File: config.mk
export PLATFORM = ihp-sg13g2
export DESIGN_NAME = no_syk_multi_flat
export DESIGN_NICKNAME = d
export VERILOG_FILES = /design/src/rtl/no_syk_multi_if.sv /design/src/rtl/no_syk_multi.sv /design/src/flat_wrapper.sv
export SDC_FILE = /design/constraint.sdc
export NUM_CORES = 1
export LEC_CHECK = 0
export BUFFER_PORTS_ARGS = -buffer_cell sg13g2_buf_2
export CAP_MARGIN = 40
export CORE_MARGIN = 24
export CORE_UTILIZATION = 47
export CTS_CLUSTER_SIZE = 5
export DETAILED_ROUTE_END_ITERATION = 6
export PLACE_DENSITY_LB_ADDON = 0.05
export SLEW_MARGIN = 20
export SYNTH_ARGS = -nofsm -noshare
export SYNTH_HDL_FRONTEND = slang
export SYNTH_SLANG_ARGS = --single-unit
File: constraint.sdc
create_clock -name clk -period 1 [get_ports clk]
set_input_delay 0.1 -clock clk [delete_from_list [all_inputs] [get_ports clk]]
set_output_delay 0.1 -clock clk [all_outputs]
set_load 0.05 [all_outputs]
File: src/rtl/no_syk_multi_if.sv
// Interface for one multi-valued tortoise/hare node: the control/data inputs
// driven by the network and the state, match and step-count outputs of the node.
// Optional period outputs exist only when NO_SYK_PERIOD_EN is defined.
// Ports: master = network side (drives inputs), slave = node side.
interface no_syk_multi_if #(
  parameter int STATE_W = 1,
  parameter int CNT_W   = 16
);
  logic               reset_nos;
  logic [STATE_W-1:0] init_state;
  logic               start_s0;
  logic               start_s1;
  logic [STATE_W-1:0] il2r_s0;
  logic [STATE_W-1:0] il2r_s1;
  logic [STATE_W-1:0] s0;
  logic [STATE_W-1:0] s1;
  logic [STATE_W-1:0] syk_s0;
  logic [STATE_W-1:0] syk_s1;
  logic               match;
  logic [CNT_W-1:0]   steps;
  logic               steps_sat;
`ifdef NO_SYK_PERIOD_EN
  logic [CNT_W-1:0]   period;
  logic               period_valid;

  modport master (
    output reset_nos, init_state, start_s0, start_s1, il2r_s0, il2r_s1,
    input  s0, s1, syk_s0, syk_s1, match, steps, steps_sat, period, period_valid
  );
  modport slave (
    input  reset_nos, init_state, start_s0, start_s1, il2r_s0, il2r_s1,
    output s0, s1, syk_s0, syk_s1, match, steps, steps_sat, period, period_valid
  );
`else
  modport master (
    output reset_nos, init_state, start_s0, start_s1, il2r_s0, il2r_s1,
    input  s0, s1, syk_s0, syk_s1, match, steps, steps_sat
  );
  modport slave (
    input  reset_nos, init_state, start_s0, start_s1, il2r_s0, il2r_s1,
    output s0, s1, syk_s0, syk_s1, match, steps, steps_sat
  );
`endif
endinterface

File: src/rtl/no_syk_multi.sv
// Multi-valued tortoise/hare gene node: s0 steps once per HARE_RATIO start_s0
// pulses, s1 on every start_s1; flags armed state equality and counts hare steps.
// Latency one clock from pulse to state; no backpressure (pulses always accepted).
// Ports: clk, rst (async active-low), nos (no_syk_multi_if.slave).
// Optional macro NO_SYK_PERIOD_EN adds period / period_valid measurement.
module no_syk_multi #(
  parameter int STATE_W    = 1,
  parameter int HARE_RATIO = 2,
  parameter int CNT_W      = 16
) (
  input  logic          clk,
  input  logic          rst,
  no_syk_multi_if.slave nos
);

  localparam int PCNT_W = (HARE_RATIO > 1) ? $clog2(HARE_RATIO) : 1;
  localparam logic [PCNT_W-1:0] PCNT_RELOAD = PCNT_W'(HARE_RATIO - 1);
  localparam logic [PCNT_W-1:0] PCNT_ONE    = 1;
  localparam logic [CNT_W-1:0]  CNT_MAX     = '1;
  localparam logic [CNT_W-1:0]  CNT_ONE     = 1;

  logic [STATE_W-1:0] s0_q, s0_d;
  logic [STATE_W-1:0] s1_q, s1_d;
  logic [PCNT_W-1:0]  pcnt_q, pcnt_d;
  logic               armed_q, armed_d;
  logic [CNT_W-1:0]   steps_q, steps_d;

  always_comb begin
    s0_d    = s0_q;
    s1_d    = s1_q;
    pcnt_d  = pcnt_q;
    armed_d = armed_q;
    steps_d = steps_q;
    if (nos.reset_nos) begin
      // Re-initialisation wins over any step pulse in the same cycle.
      s0_d    = nos.init_state;
      s1_d    = nos.init_state;
      pcnt_d  = '0;
      armed_d = 1'b0;
      steps_d = '0;
    end else begin
      if (nos.start_s0) begin
        // pcnt == 0 means "this pulse is an update pulse".
        if (pcnt_q == '0) begin
          s0_d   = nos.il2r_s0;
          pcnt_d = PCNT_RELOAD;
        end else begin
          pcnt_d = pcnt_q - PCNT_ONE;
        end
      end
      if (nos.start_s1) begin
        s1_d    = nos.il2r_s1;
        armed_d = 1'b1;
        if (steps_q != CNT_MAX) steps_d = steps_q + CNT_ONE;
      end
    end
  end

  always_ff @(posedge clk or negedge rst) begin
    if (!rst) begin
      s0_q    <= '0;
      s1_q    <= '0;
      pcnt_q  <= '0;
      armed_q <= 1'b0;
      steps_q <= '0;
    end else begin
      s0_q    <= s0_d;
      s1_q    <= s1_d;
      pcnt_q  <= pcnt_d;
      armed_q <= armed_d;
      steps_q <= steps_d;
    end
  end

  // armed masks the trivially equal copies right after re-initialisation.
  logic match_w;
  assign match_w       = armed_q && (s0_q == s1_q);

  assign nos.s0        = s0_q;
  assign nos.s1        = s1_q;
  assign nos.syk_s0    = s0_q;
  assign nos.syk_s1    = s1_q;
  assign nos.match     = match_w;
  assign nos.steps     = steps_q;
  assign nos.steps_sat = (steps_q == CNT_MAX);

`ifdef NO_SYK_PERIOD_EN
  logic [STATE_W-1:0] ref_q, ref_d;
  logic               locked_q, locked_d;
  logic [CNT_W-1:0]   pper_q, pper_d;
  logic [CNT_W-1:0]   period_q, period_d;
  logic               pvld_q, pvld_d;
  logic [CNT_W-1:0]   pper_inc;

  assign pper_inc = (pper_q == CNT_MAX) ? CNT_MAX : (pper_q + CNT_ONE);

  always_comb begin
    ref_d    = ref_q;
    locked_d = locked_q;
    pper_d   = pper_q;
    period_d = period_q;
    pvld_d   = pvld_q;
    if (nos.reset_nos) begin
      ref_d    = '0;
      locked_d = 1'b0;
      pper_d   = '0;
      period_d = '0;
      pvld_d   = 1'b0;
    end else if (!locked_q && match_w) begin
      // Capture the hare value at the first attractor hit; a hare pulse in
      // this same cycle is not part of the measured period.
      ref_d    = s1_q;
      locked_d = 1'b1;
      pper_d   = '0;
    end else if (locked_q && !pvld_q && nos.start_s1) begin
      pper_d = pper_inc;
      if (nos.il2r_s1 == ref_q) begin
        period_d = pper_inc;
        pvld_d   = 1'b1;
      end
    end
  end

  always_ff @(posedge clk or negedge rst) begin
    if (!rst) begin
      ref_q    <= '0;
      locked_q <= 1'b0;
      pper_q   <= '0;
      period_q <= '0;
      pvld_q   <= 1'b0;
    end else begin
      ref_q    <= ref_d;
      locked_q <= locked_d;
      pper_q   <= pper_d;
      period_q <= period_d;
      pvld_q   <= pvld_d;
    end
  end

  assign nos.period       = period_q;
  assign nos.period_valid = pvld_q;
`endif

endmodule
File: src/flat_wrapper.sv
// flat-port wrapper written by rule: the top's interface ports become plain ports
module no_syk_multi_flat 
#(
  parameter int STATE_W    = 1,
  parameter int HARE_RATIO = 2,
  parameter int CNT_W      = 16
)
  (clk, rst, nos_reset_nos, nos_init_state, nos_start_s0, nos_start_s1, nos_il2r_s0, nos_il2r_s1, nos_s0, nos_s1, nos_syk_s0, nos_syk_s1, nos_match, nos_steps, nos_steps_sat);
  no_syk_multi_if #(.STATE_W(STATE_W), .CNT_W(CNT_W)) nos_i ();
  input  logic clk;
  input  logic rst;
  input wire logic [$bits(nos_i.reset_nos)-1:0] nos_reset_nos;
  input wire logic [$bits(nos_i.init_state)-1:0] nos_init_state;
  input wire logic [$bits(nos_i.start_s0)-1:0] nos_start_s0;
  input wire logic [$bits(nos_i.start_s1)-1:0] nos_start_s1;
  input wire logic [$bits(nos_i.il2r_s0)-1:0] nos_il2r_s0;
  input wire logic [$bits(nos_i.il2r_s1)-1:0] nos_il2r_s1;
  output wire logic [$bits(nos_i.s0)-1:0] nos_s0;
  output wire logic [$bits(nos_i.s1)-1:0] nos_s1;
  output wire logic [$bits(nos_i.syk_s0)-1:0] nos_syk_s0;
  output wire logic [$bits(nos_i.syk_s1)-1:0] nos_syk_s1;
  output wire logic [$bits(nos_i.match)-1:0] nos_match;
  output wire logic [$bits(nos_i.steps)-1:0] nos_steps;
  output wire logic [$bits(nos_i.steps_sat)-1:0] nos_steps_sat;
  assign nos_i.reset_nos = nos_reset_nos;
  assign nos_i.init_state = nos_init_state;
  assign nos_i.start_s0 = nos_start_s0;
  assign nos_i.start_s1 = nos_start_s1;
  assign nos_i.il2r_s0 = nos_il2r_s0;
  assign nos_i.il2r_s1 = nos_il2r_s1;
  assign nos_s0 = nos_i.s0;
  assign nos_s1 = nos_i.s1;
  assign nos_syk_s0 = nos_i.syk_s0;
  assign nos_syk_s1 = nos_i.syk_s1;
  assign nos_match = nos_i.match;
  assign nos_steps = nos_i.steps;
  assign nos_steps_sat = nos_i.steps_sat;
  no_syk_multi #(.STATE_W(STATE_W), .HARE_RATIO(HARE_RATIO), .CNT_W(CNT_W)) u_core (.clk(clk), .rst(rst), .nos(nos_i));
endmodule
File: ihp-sg13g2_excerpts/config.mk
# From ihp-sg13g2/config.mk (excerpt)
# The design's config.mk overrides what is set with ?=.
export DONT_USE_CELLS += \
sg13g2_lgcp_1 \
sg13g2_sighold \
sg13g2_slgcp_1 \
sg13g2_dfrbp_2
export IO_PLACER_V ?= Metal2
export IO_PLACER_H ?= Metal3
export CORE_MARGIN ?= 17.5
export PLACE_DENSITY ?= 0.65
export MIN_ROUTING_LAYER    ?= Metal2
export MAX_ROUTING_LAYER    ?= Metal5
File: ihp-sg13g2_excerpts/tech.lef
# From ihp-sg13g2/lef/sg13g2_tech.lef (excerpt)
LAYER Metal1
  TYPE ROUTING ;
  DIRECTION HORIZONTAL ;
  PITCH 0.42 ;
  WIDTH 0.16 ;
END Metal1
LAYER Metal2
  TYPE ROUTING ;
  DIRECTION VERTICAL ;
  PITCH 0.48 ;
  WIDTH 0.20 ;
END Metal2
LAYER Metal3
  TYPE ROUTING ;
  DIRECTION HORIZONTAL ;
  PITCH 0.42 ;
  WIDTH 0.20 ;
END Metal3
LAYER Metal4
  TYPE ROUTING ;
  DIRECTION VERTICAL ;
  PITCH 0.48 ;
  WIDTH 0.20 ;
END Metal4
LAYER Metal5
  TYPE ROUTING ;
  DIRECTION HORIZONTAL ;
  PITCH 0.42 ;
  WIDTH 0.20 ;
END Metal5
# From ihp-sg13g2/lef/sg13g2_stdcell.lef (excerpt)
SITE CoreSite
  CLASS CORE ;
  SIZE 0.48 BY 3.78 ;
END CoreSite
File: ihp-sg13g2_excerpts/setRC.tcl
# From ihp-sg13g2/setRC.tcl (excerpt)
# kohm/um and pF/um, for estimates until the routed wires are extracted.
set_layer_rc -layer Metal2 -resistance 2.53519E-03 -capacitance 1.69121E-04
set_layer_rc -layer Metal3 -resistance 1.54329E-03 -capacitance 1.82832E-04
set_layer_rc -layer Metal4 -resistance 6.31424E-04 -capacitance 1.66454E-04
set_layer_rc -layer Metal5 -resistance 6.84051E-04 -capacitance 8.57431E-05
set_wire_rc -signal -resistance 2.07259E-03 -capacitance 1.73072E-04
set_wire_rc -clock -resistance 2.48603E-03 -capacitance 1.44812E-04
File: ihp-sg13g2_excerpts/cells.lib
/* An excerpt, not the whole library; the values are those that the flow read. Cells: for some kinds
   of gate, the type with the most total area after synthesis (run 1). It also covers part of the
   worst setup path after layout (run 1). Some of that path's arcs have their delay table, with only
   the index points near the path's slews and loads. Everything else is left out. */
/* ihp-sg13g2/lib/sg13g2_stdcell_typ_1p20V_25C.lib */
library (sg13g2_stdcell_typ_1p20V_25C) {
  delay_model : table_lookup;
  capacitive_load_unit (1,pf);
  leakage_power_unit : "1pW";
  time_unit : "1ns";
  voltage_unit : "1V";
  input_threshold_pct_fall : 50;
  input_threshold_pct_rise : 50;
  nom_temperature : 25;
  nom_voltage : 1.2;
  output_threshold_pct_fall : 50;
  output_threshold_pct_rise : 50;
  slew_lower_threshold_pct_fall : 20;
  slew_lower_threshold_pct_rise : 20;
  slew_upper_threshold_pct_fall : 80;
  slew_upper_threshold_pct_rise : 80;
  operating_conditions (sg13g2_stdcell_typ_1p20V_25C) {
    process : 1;
    temperature : 25;
    voltage : 1.2;
  }
  lu_table_template (TIMING_DELAY_7x7ds1) {
    variable_1 : input_net_transition;
    variable_2 : total_output_net_capacitance;
  }
  cell (sg13g2_buf_8) {
    area : 23.5872;
    pin (X) {
      direction : "output";
      function : "A";
      max_capacitance : 2.4;
      timing () {
        related_pin : "A";
        timing_sense : positive_unate;
        timing_type : combinational;
        cell_rise (TIMING_DELAY_7x7ds1) {
          index_1 ("0.0186, 0.0966");
          index_2 ("0.001, 0.1872");
          values ( \
            "0.0558704, 0.128711", \
            "0.0936785, 0.167695" \
          );
        }
      }
    }
    pin (A) {
      direction : "input";
      capacitance : 0.00856578;
    }
  }
  cell (sg13g2_dfrbpq_1) {
    area : 48.9888;
    cell_leakage_power : 510.516;
    pin (Q) {
      direction : "output";
      function : "IQ";
      max_capacitance : 0.3;
    }
    pin (CLK) {
      direction : "input";
      capacitance : 0.00276968;
    }
    pin (D) {
      direction : "input";
      capacitance : 0.00141962;
    }
    pin (RESET_B) {
      direction : "input";
      capacitance : 0.00508666;
    }
    ff (IQ,IQN) {
      clear : "RESET_B'";
      clocked_on : "CLK";
      next_state : "D";
    }
  }
  cell (sg13g2_dfrbpq_2) {
    area : 50.8032;
    pin (Q) {
      direction : "output";
      function : "IQ";
      max_capacitance : 0.6;
      timing () {
        related_pin : "CLK";
        timing_sense : non_unate;
        timing_type : rising_edge;
        cell_rise (TIMING_DELAY_7x7ds1) {
          index_1 ("0.0186, 0.0966");
          index_2 ("0.001, 0.0468");
          values ( \
            "0.167479, 0.239245", \
            "0.205028, 0.276785" \
          );
        }
      }
    }
    pin (CLK) {
      direction : "input";
      capacitance : 0.00277906;
    }
    pin (D) {
      direction : "input";
      capacitance : 0.00142328;
    }
    pin (RESET_B) {
      direction : "input";
      capacitance : 0.00513072;
    }
    ff (IQ,IQN) {
      clear : "RESET_B'";
      clocked_on : "CLK";
      next_state : "D";
    }
  }
  cell (sg13g2_mux2_1) {
    area : 18.144;
    cell_leakage_power : 246.339;
    pin (X) {
      direction : "output";
      function : "(!S*A0)+(S*A1)";
      max_capacitance : 0.3;
    }
    pin (A0) {
      direction : "input";
      capacitance : 0.00278055;
    }
    pin (A1) {
      direction : "input";
      capacitance : 0.00288461;
    }
    pin (S) {
      direction : "input";
      capacitance : 0.00505031;
    }
  }
  cell (sg13g2_nand3_1) {
    area : 9.072;
    pin (Y) {
      direction : "output";
      function : "!(A*B*C)";
      max_capacitance : 0.3;
      timing () {
        related_pin : "A";
        timing_sense : negative_unate;
        timing_type : combinational;
        cell_fall (TIMING_DELAY_7x7ds1) {
          index_1 ("0.0966, 0.174");
          index_2 ("0.001, 0.0234");
          values ( \
            "0.0694206, 0.217081", \
            "0.0856332, 0.252329" \
          );
        }
      }
    }
    pin (A) {
      direction : "input";
      capacitance : 0.00287977;
    }
    pin (B) {
      direction : "input";
      capacitance : 0.00300949;
    }
    pin (C) {
      direction : "input";
      capacitance : 0.00297917;
    }
  }
  cell (sg13g2_nor2_1) {
    area : 7.2576;
    cell_leakage_power : 82.9235;
    pin (Y) {
      direction : "output";
      function : "!(A+B)";
      max_capacitance : 0.3;
    }
    pin (A) {
      direction : "input";
      capacitance : 0.00304068;
    }
    pin (B) {
      direction : "input";
      capacitance : 0.00291906;
    }
  }
  cell (sg13g2_nor4_2) {
    area : 21.7728;
    pin (Y) {
      direction : "output";
      function : "!(A+B+C+D)";
      max_capacitance : 0.6;
      timing () {
        related_pin : "B";
        timing_sense : negative_unate;
        timing_type : combinational;
        cell_rise (TIMING_DELAY_7x7ds1) {
          index_1 ("0.0966, 0.174, 0.3294");
          index_2 ("0.001, 0.0468");
          values ( \
            "0.131772, 0.407908", \
            "0.148284, 0.429142", \
            "0.171035, 0.469407" \
          );
        }
      }
    }
    pin (A) {
      direction : "input";
      capacitance : 0.00575888;
    }
    pin (B) {
      direction : "input";
      capacitance : 0.00571716;
    }
    pin (C) {
      direction : "input";
      capacitance : 0.00567206;
    }
    pin (D) {
      direction : "input";
      capacitance : 0.00553397;
    }
  }
}
---- Yosys cells after proc, flatten, opt, wreduce, memory -nomap -nowiden ----
Cells that the tools add are included.
storage, ports and cells
  input port bits ......................... 8
  output and inout bits ................... 22
  register bits ........................... 20
operators by class
  add/subtract/negate cells ............... 2
  reduce and logical (&&, ||, !) cells .... 6
  equality and inequality tests ........... 4
  multiplexer cells ....................... 13
operator list
  operator                                                         count
  16-bit two-way mux                                               3
  16-bit by 1-bit adder with 16-bit output, second input constant  1
  16-bit == test, second input constant                            1
  16-bit inequality test, second input constant                    1
  1-bit two-way mux                                                10
  2-bit nonzero test                                               3
  2-bit AND reduction                                              2
  2-bit inequality test, second input constant                     1
  1-bit == test                                                    1
  1-bit logical AND                                                1
  1-bit subtractor, second input constant                          1

---- Logic depth before layout (Yosys ltp) ----
Gate-level depths: netlist (run 1).
  depth after elaboration ................. 4
  mapped depth ............................ 5

---- Worst setup path before layout (run 1) ----
Ideal clock, no wire load.
  path kind ............................... reg-to-output
  start ................................... register u_core.steps_q[5] (netlist: u_core.nos.steps[5])
  end ..................................... output nos_steps_sat
  setup slack ............................. -512 ps
  cell stages (with the launch flop) ...... 5
  required time ........................... 900 ps
  data arrival time ....................... 1412 ps
  path buffers ............................ 0
  cell sequence ........................... dfrbpq_1 > nand4_1 > nor4_2 > nand3_1 > nor2_1
between the ends
  word-level cells in the longest chain between the ends .. 1
RTL lines
  element                 line                RTL
  from (decl)             no_syk_multi.sv:26  logic [CNT_W-1:0] steps_q, steps_d;
  from (signal assigned)  no_syk_multi.sv:71  steps_q <= steps_d;
  16-bit == test          no_syk_multi.sv:85  assign nos.steps_sat = (steps_q == CNT_MAX);
  to (decl)               flat_wrapper.sv:24  output wire logic [$bits(nos_i.steps_sat)-1:0] nos_steps_sat;
No other way between the ends.

---- Final worst setup path (run 1) ----
  start ................................... register u_core.steps_q[7] (netlist: u_core.nos.steps[7])
  end ..................................... output nos_steps_sat
Same word-level chain as after synthesis.

---- The excerpt's cells in the synthesized netlist (run 1) ----
cells by type
  cell              count  total area (µm²)
  dfrbpq_1          20     979.8
  mux2_1            9      163.3
  nor2_1            15     108.9
  nor4_2            2      43.5
  nand3_1           2      18.1
  other types (17)  61     555.2
  total             109    1868.8

---- Cell delays on the worst setup path of the routed design (run 1) ----
With extracted wires. A load is pins plus wire; the timer also models wire resistance, so a delay can differ from the table's value at that load.
launch
  path kind ............................... reg-to-output
  clock arrival at the launching flip-flop .. 0.1831 ns
arc by arc
  cell      arc       transitions   wire delay to the input (ns)  slew at the input (ns)  fanout  output load (pF)  arc delay (ns)
  dfrbpq_2  CLK -> Q  rise -> rise  0.0000                        0.0569                  2       0.0094            0.1990
  nand4_1   D -> Y    rise -> fall  0.0001                        0.0337                  2       0.0134            0.1864
  nor4_2    B -> Y    fall -> rise  0.0002                        0.1755                  2       0.0126            0.2196
  nand3_1   A -> Y    rise -> fall  0.0003                        0.1700                  2       0.0114            0.1619
  nor2_2    A -> Y    fall -> rise  0.0001                        0.1339                  1       0.0109            0.1037
  buf_8     A -> X    rise -> rise  0.0001                        0.0709                  1       0.0550            0.1019
at the end point
  data arrival time ....................... 1.1579 ns
  required time ........................... 0.9000 ns
  setup slack ............................. -0.2579 ns

==> impl_metrics.csv, run 1 <==
group,metric,value,unit
run_status,run_status,"finished, violations left",
run_status,violations,"negative setup slack",
floorplan,initial_utilization,49.1,%
detailed_routing,via_count,993,
pwr,ir_worst_vdd,2.03,mV
synth,synth-seq-area-share,52.4,%
synth,synth_cell_type_count,22,
synth,synth_common_cells,"dfrbpq_1, nor2_1, nor3_1",
placed_design,gp_congestion,0.542,
timing,clock.fmax,0.795,GHz
worst_setup_path,crit_path_end_kind,"primary output",
detailed_routing,wl_per_cell,23.0,µm
pwr,total_power,1.57,mW
detailed_routing,wirelength_metal2,2.39,mm
worst_setup_path,crit_slowest_cell,"nor4_2",
pwr,power.density,572,nW/µm²
clocking,cts_tree,"built",
synth,yosys-top-cells-area,"dfrbpq_1, mux2_1, nor2_1",
synth,synthesis.nets,117,
synth,yosys_warnings,1,
worst_hold_path,min_to,"u_core.nos.steps[6]",
placed_design,dp_slack,-0.0585,ns
detailed_routing,post_drt_via_cell_ratio,5.34,
synth,yosysMostFrequentCell,"dfrbpq_1",
floorplan,num_rows,16,
grt,overflow,0,
timing,finalSetupViolations,17,
timing,drv_fanout,0,
layout,final_net_count,193,
layout,antenna_cells,0,
synth,synthMuxAreaShare,8.74,%
timing,rsz0062_at_grt,"true",
synth,synth.avg_cell_area,17.1,µm²
timing,min_period,1.26,ns
synth,synth_comb_area_leader,"simple AND/OR/NAND/NOR gates",
grt,antenna_found_initial,0,
synth,synth_area,1870,µm²
pwr,clock_power_share,19.9,%
worst_setup_path,ff2ff_setup_slack,-0.19,ns
floorplan,io_pins,30,
worst_setup_path,required,0.90,ns
timing,skew,0.00721,ns
detailed_routing,drc,0,
worst_setup_path,critical_path.max_fanout,2,
synth,synth_largest_area_cell,"dfrbpq_1",
clocking,clock_latency,0.19,ns
clocking,holdBufCountCts,0,
synth,yosys.area_share.simple,26.9,%
worst_hold_path,min_path_cells,2,
worst_setup_path,cpLargestDelayFamily,"simple AND/OR/NAND/NOR gates",
synth,synth-compound-area-share,6.12,%
worst_setup_path,slowest_delay,0.22,ns
floorplan,coreArea,3800,µm²
pwr,power_frac_seq,70.7,%
detailed_routing,postRouteAntennaNets,0,
layout,drive_gt1_share,43.5,%
synth,syn-instance-count,109,
worst_setup_path,critical_path_class,"register to primary output",
placed_design,portBuffers,29,
worst_setup_path,crit_buf_inv,1,
worst_setup_path,path_cells,"nand4_1 > nor4_2 > nand3_1 > nor2_2 > buf_8",
timing,drv_slew,0,
worst_setup_path,r2r_start,"u_core.nos.steps[5]",
pwr,pwr-share-comb,9.4,%
timing,finalWorstSetupSlack,-0.258,ns
pwr,sw_frac_of_total,18.2,%
worst_hold_path,hold_start,"nos_reset_nos",
grt,grt_pass1_vias,1063,
synth,ys_seq_elements,20,
worst_setup_path,startpoint_type,"register",
floorplan,die_h,111,µm
floorplan,die_area,12300,µm²
detailed_routing,dr_wl_metal3,1.79,mm
worst_hold_path,min_path_type,"input port to register",
floorplan,tapCellCount,0,
worst_setup_path,critPathArrivalTime,1.16,ns
placed_design,hpwl,3.21,mm
detailed_routing,routed_wl,4.28,mm
clocking,cts_buffer_depth,2,
detailed_routing,drt-initial-drc-count,43,
clocking,htreeDepth,2,
clocking,cts_root_buf,"buf_2",
synth,ys.flop_type,"dfrbpq_1",
pwr,power.internal,1.28,mW
detailed_routing,highest_layer,"Metal4",
clocking,cts_sinks,20,
timing,hold_viol_final,0,
synth,synthXorXnorAreaFrac,1.55,%
pwr,p_sw,285,µW
detailed_routing,dr.pass1.iters,4,
pwr,leakagePower,84.2,nW
clocking,clkTransAtPathRegs,0.06,ns
timing,period_share,126,%
floorplan,die_x,111,µm
timing,tightest_slew,0.185,ns
flow_run,cap_violations,0,
grt,grt_pass1_wl,6.67,mm
detailed_routing,wl_metal4,97,µm
grt,grt_max_degree,9,
clocking,cts_buffers,5,
layout,syn2layout_area_growth,46.6,%
synth,synth.top_cell.area_share,52.4,%
worst_setup_path,reg2reg_depth,8,
grt,grtUsageTotal,4.84,%
worst_setup_path,r2r_end,"u_core.nos.steps[13]",
timing,max_slew_margin,92.6,%
## cell families (layout without fill, tap and decap cells)
logic type / count (synthesis) / count (layout)
muxes: 9 / 9
xor gates and xnor gates: 2 / 2
AOI/OAI and AO/OA: 12 / 12
DFF: 20 / 20
buffers and inverters: 13 / 90
and+or+nand+nor: 53 / 53
## power by group through the flow
stage | combinational (mW) | sequential [mW] | clock, mW
2_1_floorplan | 0.0633 | 1.15 | 0
3_3_place_gp | 0.143 | 1.13 | 0
3_5_place_dp | 0.145 | 1.13 | 0
4_1_cts | 0.146 | 1.11 | 0.319
5_1_grt | 0.159 | 1.11 | 0.353
6_report | 0.147 | 1.11 | 0.312
## through the flow
step	util, %	instance area [µm²]	instances	hold WS, ns	setup TNS (ns)
floorplan	-	1910	109	0.197	-1.85
global placement	63.4	2410	168	0.252	-0.132
detailed placement	63.4	2410	168	0.265	-0.334
CTS	69.4	2640	184	0.0676	-1.70
global route	72.0	2740	186	0.0554	-3.84
finish	72.0	2740	186	0.0702	-2.39
## worst max path at each step
stage | start | endpoint | cells after the start
2_1_floorplan | u_core.nos.steps[7] | nos_steps_sat | 4
3_3_place_gp | u_core.nos.steps[7] | u_core.nos.steps[13] | 5
3_5_place_dp | u_core.nos.steps[7] | u_core.nos.steps[14] | 6
4_1_cts | u_core.nos.steps[10] | nos_steps_sat | 5
5_1_grt | u_core.nos.steps[7] | nos_steps_sat | 5
6_report | u_core.nos.steps[7] | nos_steps_sat | 5
## per-layer routing
metal   vias to the layer above  global-route usage [%]
Metal1                      551                       -
Metal2                      425                    12.6
Metal5                        -                       0
Metal4                        0                       0
Metal3                       17                    7.34
## placed cells by master (no fill, tap or decap), types with 4 or more instances in the layout
cell type	instances
buf_2	39
nor2b_1	5
dfrbpq_2	15
nand4_1	4
nor2_2	4
inv_1	8
o21ai_1	5
mux2_1	9
buf_8	5
buf_1	35
nand2_1	4
nor3_2	8
nor2_1	11
dfrbpq_1	5
nor4_2	4
## layout make-up
class	count	area (µm²)
fill	178	1060
sequential	20	1010
multi-input combinational	76	920
timing repair buffer	74	702
clock buffer	8	67.1
inverter	8	43.5
## state kept, by name, indices dropped and copies added, names as in the netlist
| name | count |
|---|---|
| u_core.nos.s0 | 1 |
| u_core.nos.s1 | 1 |
| u_core.nos.steps | 16 |
| u_core.armed_q | 1 |
| u_core.pcnt_q | 1 |
## what timing repair did
item | 4_1_cts | 5_1_grt
setup buffers | 13 | 6
endpoints found under the setup margin | 15 | 17
pin swaps | 13 | 14
hold endpoints to repair | 0 | 0
resized for setup | 15 | 13
(Power assumes the default switching activity.)
==> run 2, diff against run 1 <==
--- a/config.mk
+++ b/config.mk
@@ -7,10 +7,10 @@
 export LEC_CHECK = 0
 export BUFFER_PORTS_ARGS = -buffer_cell sg13g2_buf_2
 export CAP_MARGIN = 40
-export CORE_MARGIN = 24
-export CORE_UTILIZATION = 47
+export CORE_AREA = 24 24 87 90
 export CTS_CLUSTER_SIZE = 5
 export DETAILED_ROUTE_END_ITERATION = 6
+export DIE_AREA = 0 0 111 114
 export PLACE_DENSITY_LB_ADDON = 0.05
 export SLEW_MARGIN = 20
 export SYNTH_ARGS = -nofsm -noshare
==> constraint.sdc (replaced) <==
create_clock -name clk -period 1.2 [get_ports clk]
set_input_delay 0.12 -clock clk [delete_from_list [all_inputs] [get_ports clk]]
set_output_delay 0.12 -clock clk [all_outputs]
set_load 0.05 [all_outputs]
==> impl_metrics.csv, run 2 (synthesis results as in run 1) <==
group,metric,value,unit
floorplan,coreArea,3800,µm²
timing,drv_fanout,0,
layout,final_common_cell,"buf_2",
detailed_routing,dr_wl_metal3,1.87,mm
layout,multiInputGateArea,836,µm²
detailed_routing,via_count,1040,
pwr,power.density,523,nW/µm²
worst_setup_path,required,1.08,ns
grt,overflow,0,
layout,n_fill_cell,196,
placed_design,hpwl,2.93,mm
detailed_routing,wl_metal4,203,µm
worst_setup_path,startpoint_type,"register",
pwr,ir_worst_vdd,4.61,mV
detailed_routing,post_drt_via_cell_ratio,5.94,
timing,max_slew_margin,90.5,%
grt,grt_pass1_vias,938,
worst_setup_path,critPathArrivalTime,1.17,ns
timing,skew,0.00501,ns
layout,final_cell_mix,"buf_2, buf_1, nor2_1, dfrbpq_2",
floorplan,io_pins,30,
layout,regArea,1010,µm²
worst_hold_path,min_path_type,"input port to register",
clocking,htreeDepth,2,
clocking,cts_buffer_depth,2,
floorplan,num_rows,16,
layout,drive_gt1_share,32.6,%
clocking,cts_sinks,20,
pwr,total_power,1.30,mW
timing,rsz0062_at_grt,"true",
run_status,run_status,"finished, violations left",
clocking,clkTransAtPathRegs,0.06,ns
placed_design,gp_congestion,0.544,
floorplan,die_area,12700,µm²
placed_design,dpl_cell_area,2200,µm²
timing,tightest_slew,0.239,ns
clocking,cts_tree,"built",
worst_setup_path,crit_path_end_kind,"primary output",
detailed_routing,wl_per_cell,23.6,µm
grt,grtUsageTotal,4.44,%
detailed_routing,drt-initial-drc-count,92,
grt,grt_max_degree,9,
timing,drv_slew,0,
worst_setup_path,critical_path.max_fanout,3,
detailed_routing,routed_wl,4.13,mm
timing,clock.fmax,0.775,GHz
floorplan,tapCellCount,0,
layout,largest_register_ffs,16,
floorplan,initial_utilization,49.1,%
timing,period_share,108,%
run_status,violations,"negative setup slack",
layout,antenna_cells,0,
clocking,cts_root_buf,"buf_2",
worst_setup_path,critical_path_class,"register to primary output",
placed_design,dp_slack,0.0412,ns
clocking,clock_latency,0.19,ns
layout,final_net_count,182,
detailed_routing,wirelength_metal2,2.06,mm
flow_run,cap_violations,0,
grt,grt_pass1_wl,5.95,mm
floorplan,die_x,111,µm
layout,syn2layout_area_growth,32.8,%
floorplan,die_h,114,µm
timing,finalSetupViolations,3,
layout,fin_area,2480,µm²
timing,hold_viol_final,0,
grt,antenna_found_initial,0,
detailed_routing,drc,0,
clocking,holdBufCountCts,0,
placed_design,portBuffers,29,
timing,min_period,1.29,ns
timing,finalWorstSetupSlack,-0.0905,ns
clocking,cts_buffers,5,
detailed_routing,postRouteAntennaNets,0,
detailed_routing,dr.pass1.iters,4,
pwr,leakagePower,96.2,nW
-- run 2: cell count changes in the layout (fill, tap and decap cells not counted), sizes merged --
| cell | change |
|---|---|
| buf | -11 |
-- run 2: metal layers --
metal   part of all wire (%)  track usage, %
Metal2                    50            10.9
Metal3                    45            7.22
Metal4                   4.9           0.154
Metal5                 0.048               0
-- run 2: timing repair --
| item | 4_1_cts | 5_1_grt |
|---|---|---|
| cloned | 0 | 0 |
| endpoints found under the setup margin | 1 | 7 |
| gates resized for setup | 3 | 5 |
| pin swaps | 7 | 6 |
| setup buffers | 10 | 14 |
-- run 2: path summary, 6_finish.rpt --
kind,end,slack [ns],from,cells after the start
worst min register to register,u_core.nos.steps[6],0.31,u_core.nos.steps[6],2
max in group asynchronous,u_core.nos.s1,0.76,rst,2
worst min-delay path,u_core.nos.steps[6],0.11,nos_reset_nos,2
min in group asynchronous,u_core.nos.steps[12],0.13,rst,1
worst max register to register,u_core.nos.steps[0],-0.04,u_core.nos.steps[6],10
worst max-delay path,nos_steps_sat,-0.09,u_core.nos.steps[6],7
-- run 2: where the power goes --
part	internal (mW)	switching (mW)	total, mW
registers	0.916	0.0102	0.926
logic	0.0390	0.0749	0.114
clock network	0.111	0.148	0.259
-- run 2: through the flow --
stage               hold WS (ns)  cells  utilization, %  setup TNS [ns]
floorplan                  0.217    109               -         -0.0918
global placement           0.290    143            57.8               0
detailed placement         0.289    143            57.8               0
CTS                        0.104    161            61.9          -0.139
global route              0.0957    175            65.3          -0.639
finish                     0.112    175            65.3          -0.140
-- run 2: cell type report --
class	count	area share, %
repair buffers	63	21.3
multi-input cells	76	33.7
inverters	8	1.75
clock buffers	8	2.70
flip-flops and latches	20	40.5
-- run 2: critical path: stages (launching register included) --
cell	delay, ns
dfrbpq_2	0.20
nand4_1	0.11
buf_2	0.11
nor4_2	0.16
nand3_1	0.13
buf_2	0.11
nor2_2	0.06
buf_8	0.09
==> run 3, diff against run 2 <==
--- a/config.mk
+++ b/config.mk
@@ -12,6 +12,7 @@
 export DETAILED_ROUTE_END_ITERATION = 6
 export DIE_AREA = 0 0 111 114
 export PLACE_DENSITY_LB_ADDON = 0.05
+export RECOVER_POWER = 100
 export SLEW_MARGIN = 20
 export SYNTH_ARGS = -nofsm -noshare
 export SYNTH_HDL_FRONTEND = slang
==> impl_metrics.csv, run 3 (synthesis results as in run 1) <==
group,metric,value,unit
run_status,run_status,"finished, violations left",
run_status,violations,"negative setup slack",
placed_design,portBuffers,29,
clocking,htreeDepth,2,
layout,syn2layout_area_growth,30.8,%
timing,hold_ws,0.113,ns
grt,grt_pass1_vias,938,
clocking,clkTransAtPathRegs,0.06,ns
detailed_routing,post_drt_via_cell_ratio,5.81,
grt,overflow,0,
flow_run,cap_violations,0,
floorplan,die_h,114,µm
pwr,leakagePower,95.6,nW
worst_hold_path,min_path_cells,2,
clocking,holdBufCountCts,0,
pwr,total_power,1.29,mW
worst_setup_path,ff2ff_setup_slack,-0.04,ns
timing,period_share,108,%
grt,grt_pass1_wl,5.95,mm
worst_setup_path,startpoint_type,"register",
timing,rsz0062_at_grt,"true",
detailed_routing,wl_per_cell,23.6,µm
layout,largest_register_ffs,16,
layout,n_fill_cell,205,
floorplan,io_pins,30,
layout,post-route-util,64.3,%
grt,grt_max_degree,9,
timing,finalWorstSetupSlack,-0.0920,ns
worst_setup_path,critical_path_class,"register to primary output",
floorplan,tapCellCount,0,
timing,tightest_slew,0.246,ns
placed_design,dp_slack,0.0412,ns
clocking,cts_buffer_depth,2,
placed_design,hpwl,2.93,mm
clocking,cts_tree,"built",
pwr,power.density,530,nW/µm²
timing,finalSetupViolations,3,
floorplan,die_area,12700,µm²
floorplan,num_rows,16,
worst_setup_path,critical_path.max_fanout,3,
timing,min_period,1.29,ns
timing,clock.fmax,0.774,GHz
grt,antenna_found_initial,0,
worst_setup_path,required,1.08,ns
detailed_routing,routed_wl,4.13,mm
layout,final_net_count,182,
floorplan,die_x,111,µm
worst_setup_path,crit_path_end_kind,"primary output",
timing,drv_fanout,0,
detailed_routing,drt-initial-drc-count,105,
detailed_routing,via_count,1017,
placed_design,gp_congestion,0.544,
clocking,clock_latency,0.19,ns
worst_hold_path,min_path_type,"input port to register",
layout,final_common_cell,"buf_1",
worst_setup_path,reg2reg_depth,10,
timing,drv_slew,0,
detailed_routing,dr.pass1.iters,4,
worst_setup_path,critPathArrivalTime,1.17,ns
grt,grtUsageTotal,4.44,%
clocking,cts_root_buf,"buf_2",
timing,max_slew_margin,90.2,%
pwr,ir_worst_vdd,4.63,mV
detailed_routing,postRouteAntennaNets,0,
timing,hold_viol_final,0,
layout,drive_gt1_share,20.6,%
floorplan,initial_utilization,49.1,%
clocking,cts_sinks,20,
layout,antenna_cells,0,
layout,final_cell_mix,"buf_1, buf_2, nor2_1, dfrbpq_2",
clocking,cts_buffers,5,
floorplan,coreArea,3800,µm²
detailed_routing,drc,0,
timing,skew,0.00482,ns
-- run 3: cell types whose count changed in the layout (fill, tap and decap cells not counted) --
cell	delta
buf_1	+21
buf_2	-21
-- run 3: layer usage --
| metal | wire [µm] | share of wire (%) | track usage (%) |
|---|---|---|---|
| Metal3 | 1840 | 44 | 7.22 |
| Metal2 | 2090 | 51 | 10.9 |
| Metal5 | 2 | 0.048 | 0 |
| Metal4 | 202 | 4.9 | 0.154 |
-- run 3: power by group --
part / internal, mW / switching, mW
Sequential: 0.916 / 0.00994
Combinational: 0.0341 / 0.0749
Clock: 0.111 / 0.149
Total: 1.06 / 0.234
-- run 3: repair_timing --
action | CTS | global route
pin swaps | 7 | 6
gates resized for setup | 3 | 5
endpoints found under the hold margin | 0 | 0
setup buffers | 10 | 14
setup endpoints to repair | 1 | 7
-- run 3: through the flow --
stage / TNS (ns) / cell area [µm²] / instances
after floorplan: -0.0918 / 1900 / 109
final: -0.135 / 2440 / 175
after global placement: 0 / 2200 / 143
after CTS: -0.139 / 2350 / 161
after global routing: -0.638 / 2440 / 175
after detailed placement: 0 / 2200 / 143
-- run 3: cell type report --
class / count / area, µm² / area share (%)
Inverter: 8 / 43.5 / 1.78
Sequential cell: 20 / 1010 / 41.1
Clock buffer: 8 / 67.1 / 2.75
Timing Repair Buffer: 63 / 492 / 20.1
Multi-Input combinational cell: 76 / 836 / 34.2
-- run 3: worst paths after layout --
kind                                          start                   end
max in group asynchronous                       rst         u_core.nos.s1
worst min-delay path                  nos_reset_nos   u_core.nos.steps[6]
worst max register to register  u_core.nos.steps[6]   u_core.nos.steps[0]
worst min register to register  u_core.nos.steps[6]   u_core.nos.steps[6]
worst max-delay path            u_core.nos.steps[6]         nos_steps_sat
min in group asynchronous                       rst  u_core.nos.steps[12]
-- run 3: critical path: stages (launching register included) --
cell and delay (ns):
dfrbpq_2 0.20, nand4_1 0.11, buf_2 0.11, nor4_2 0.17, nand3_1 0.13, buf_2 0.11, nor2_2 0.06, buf_8 0.09
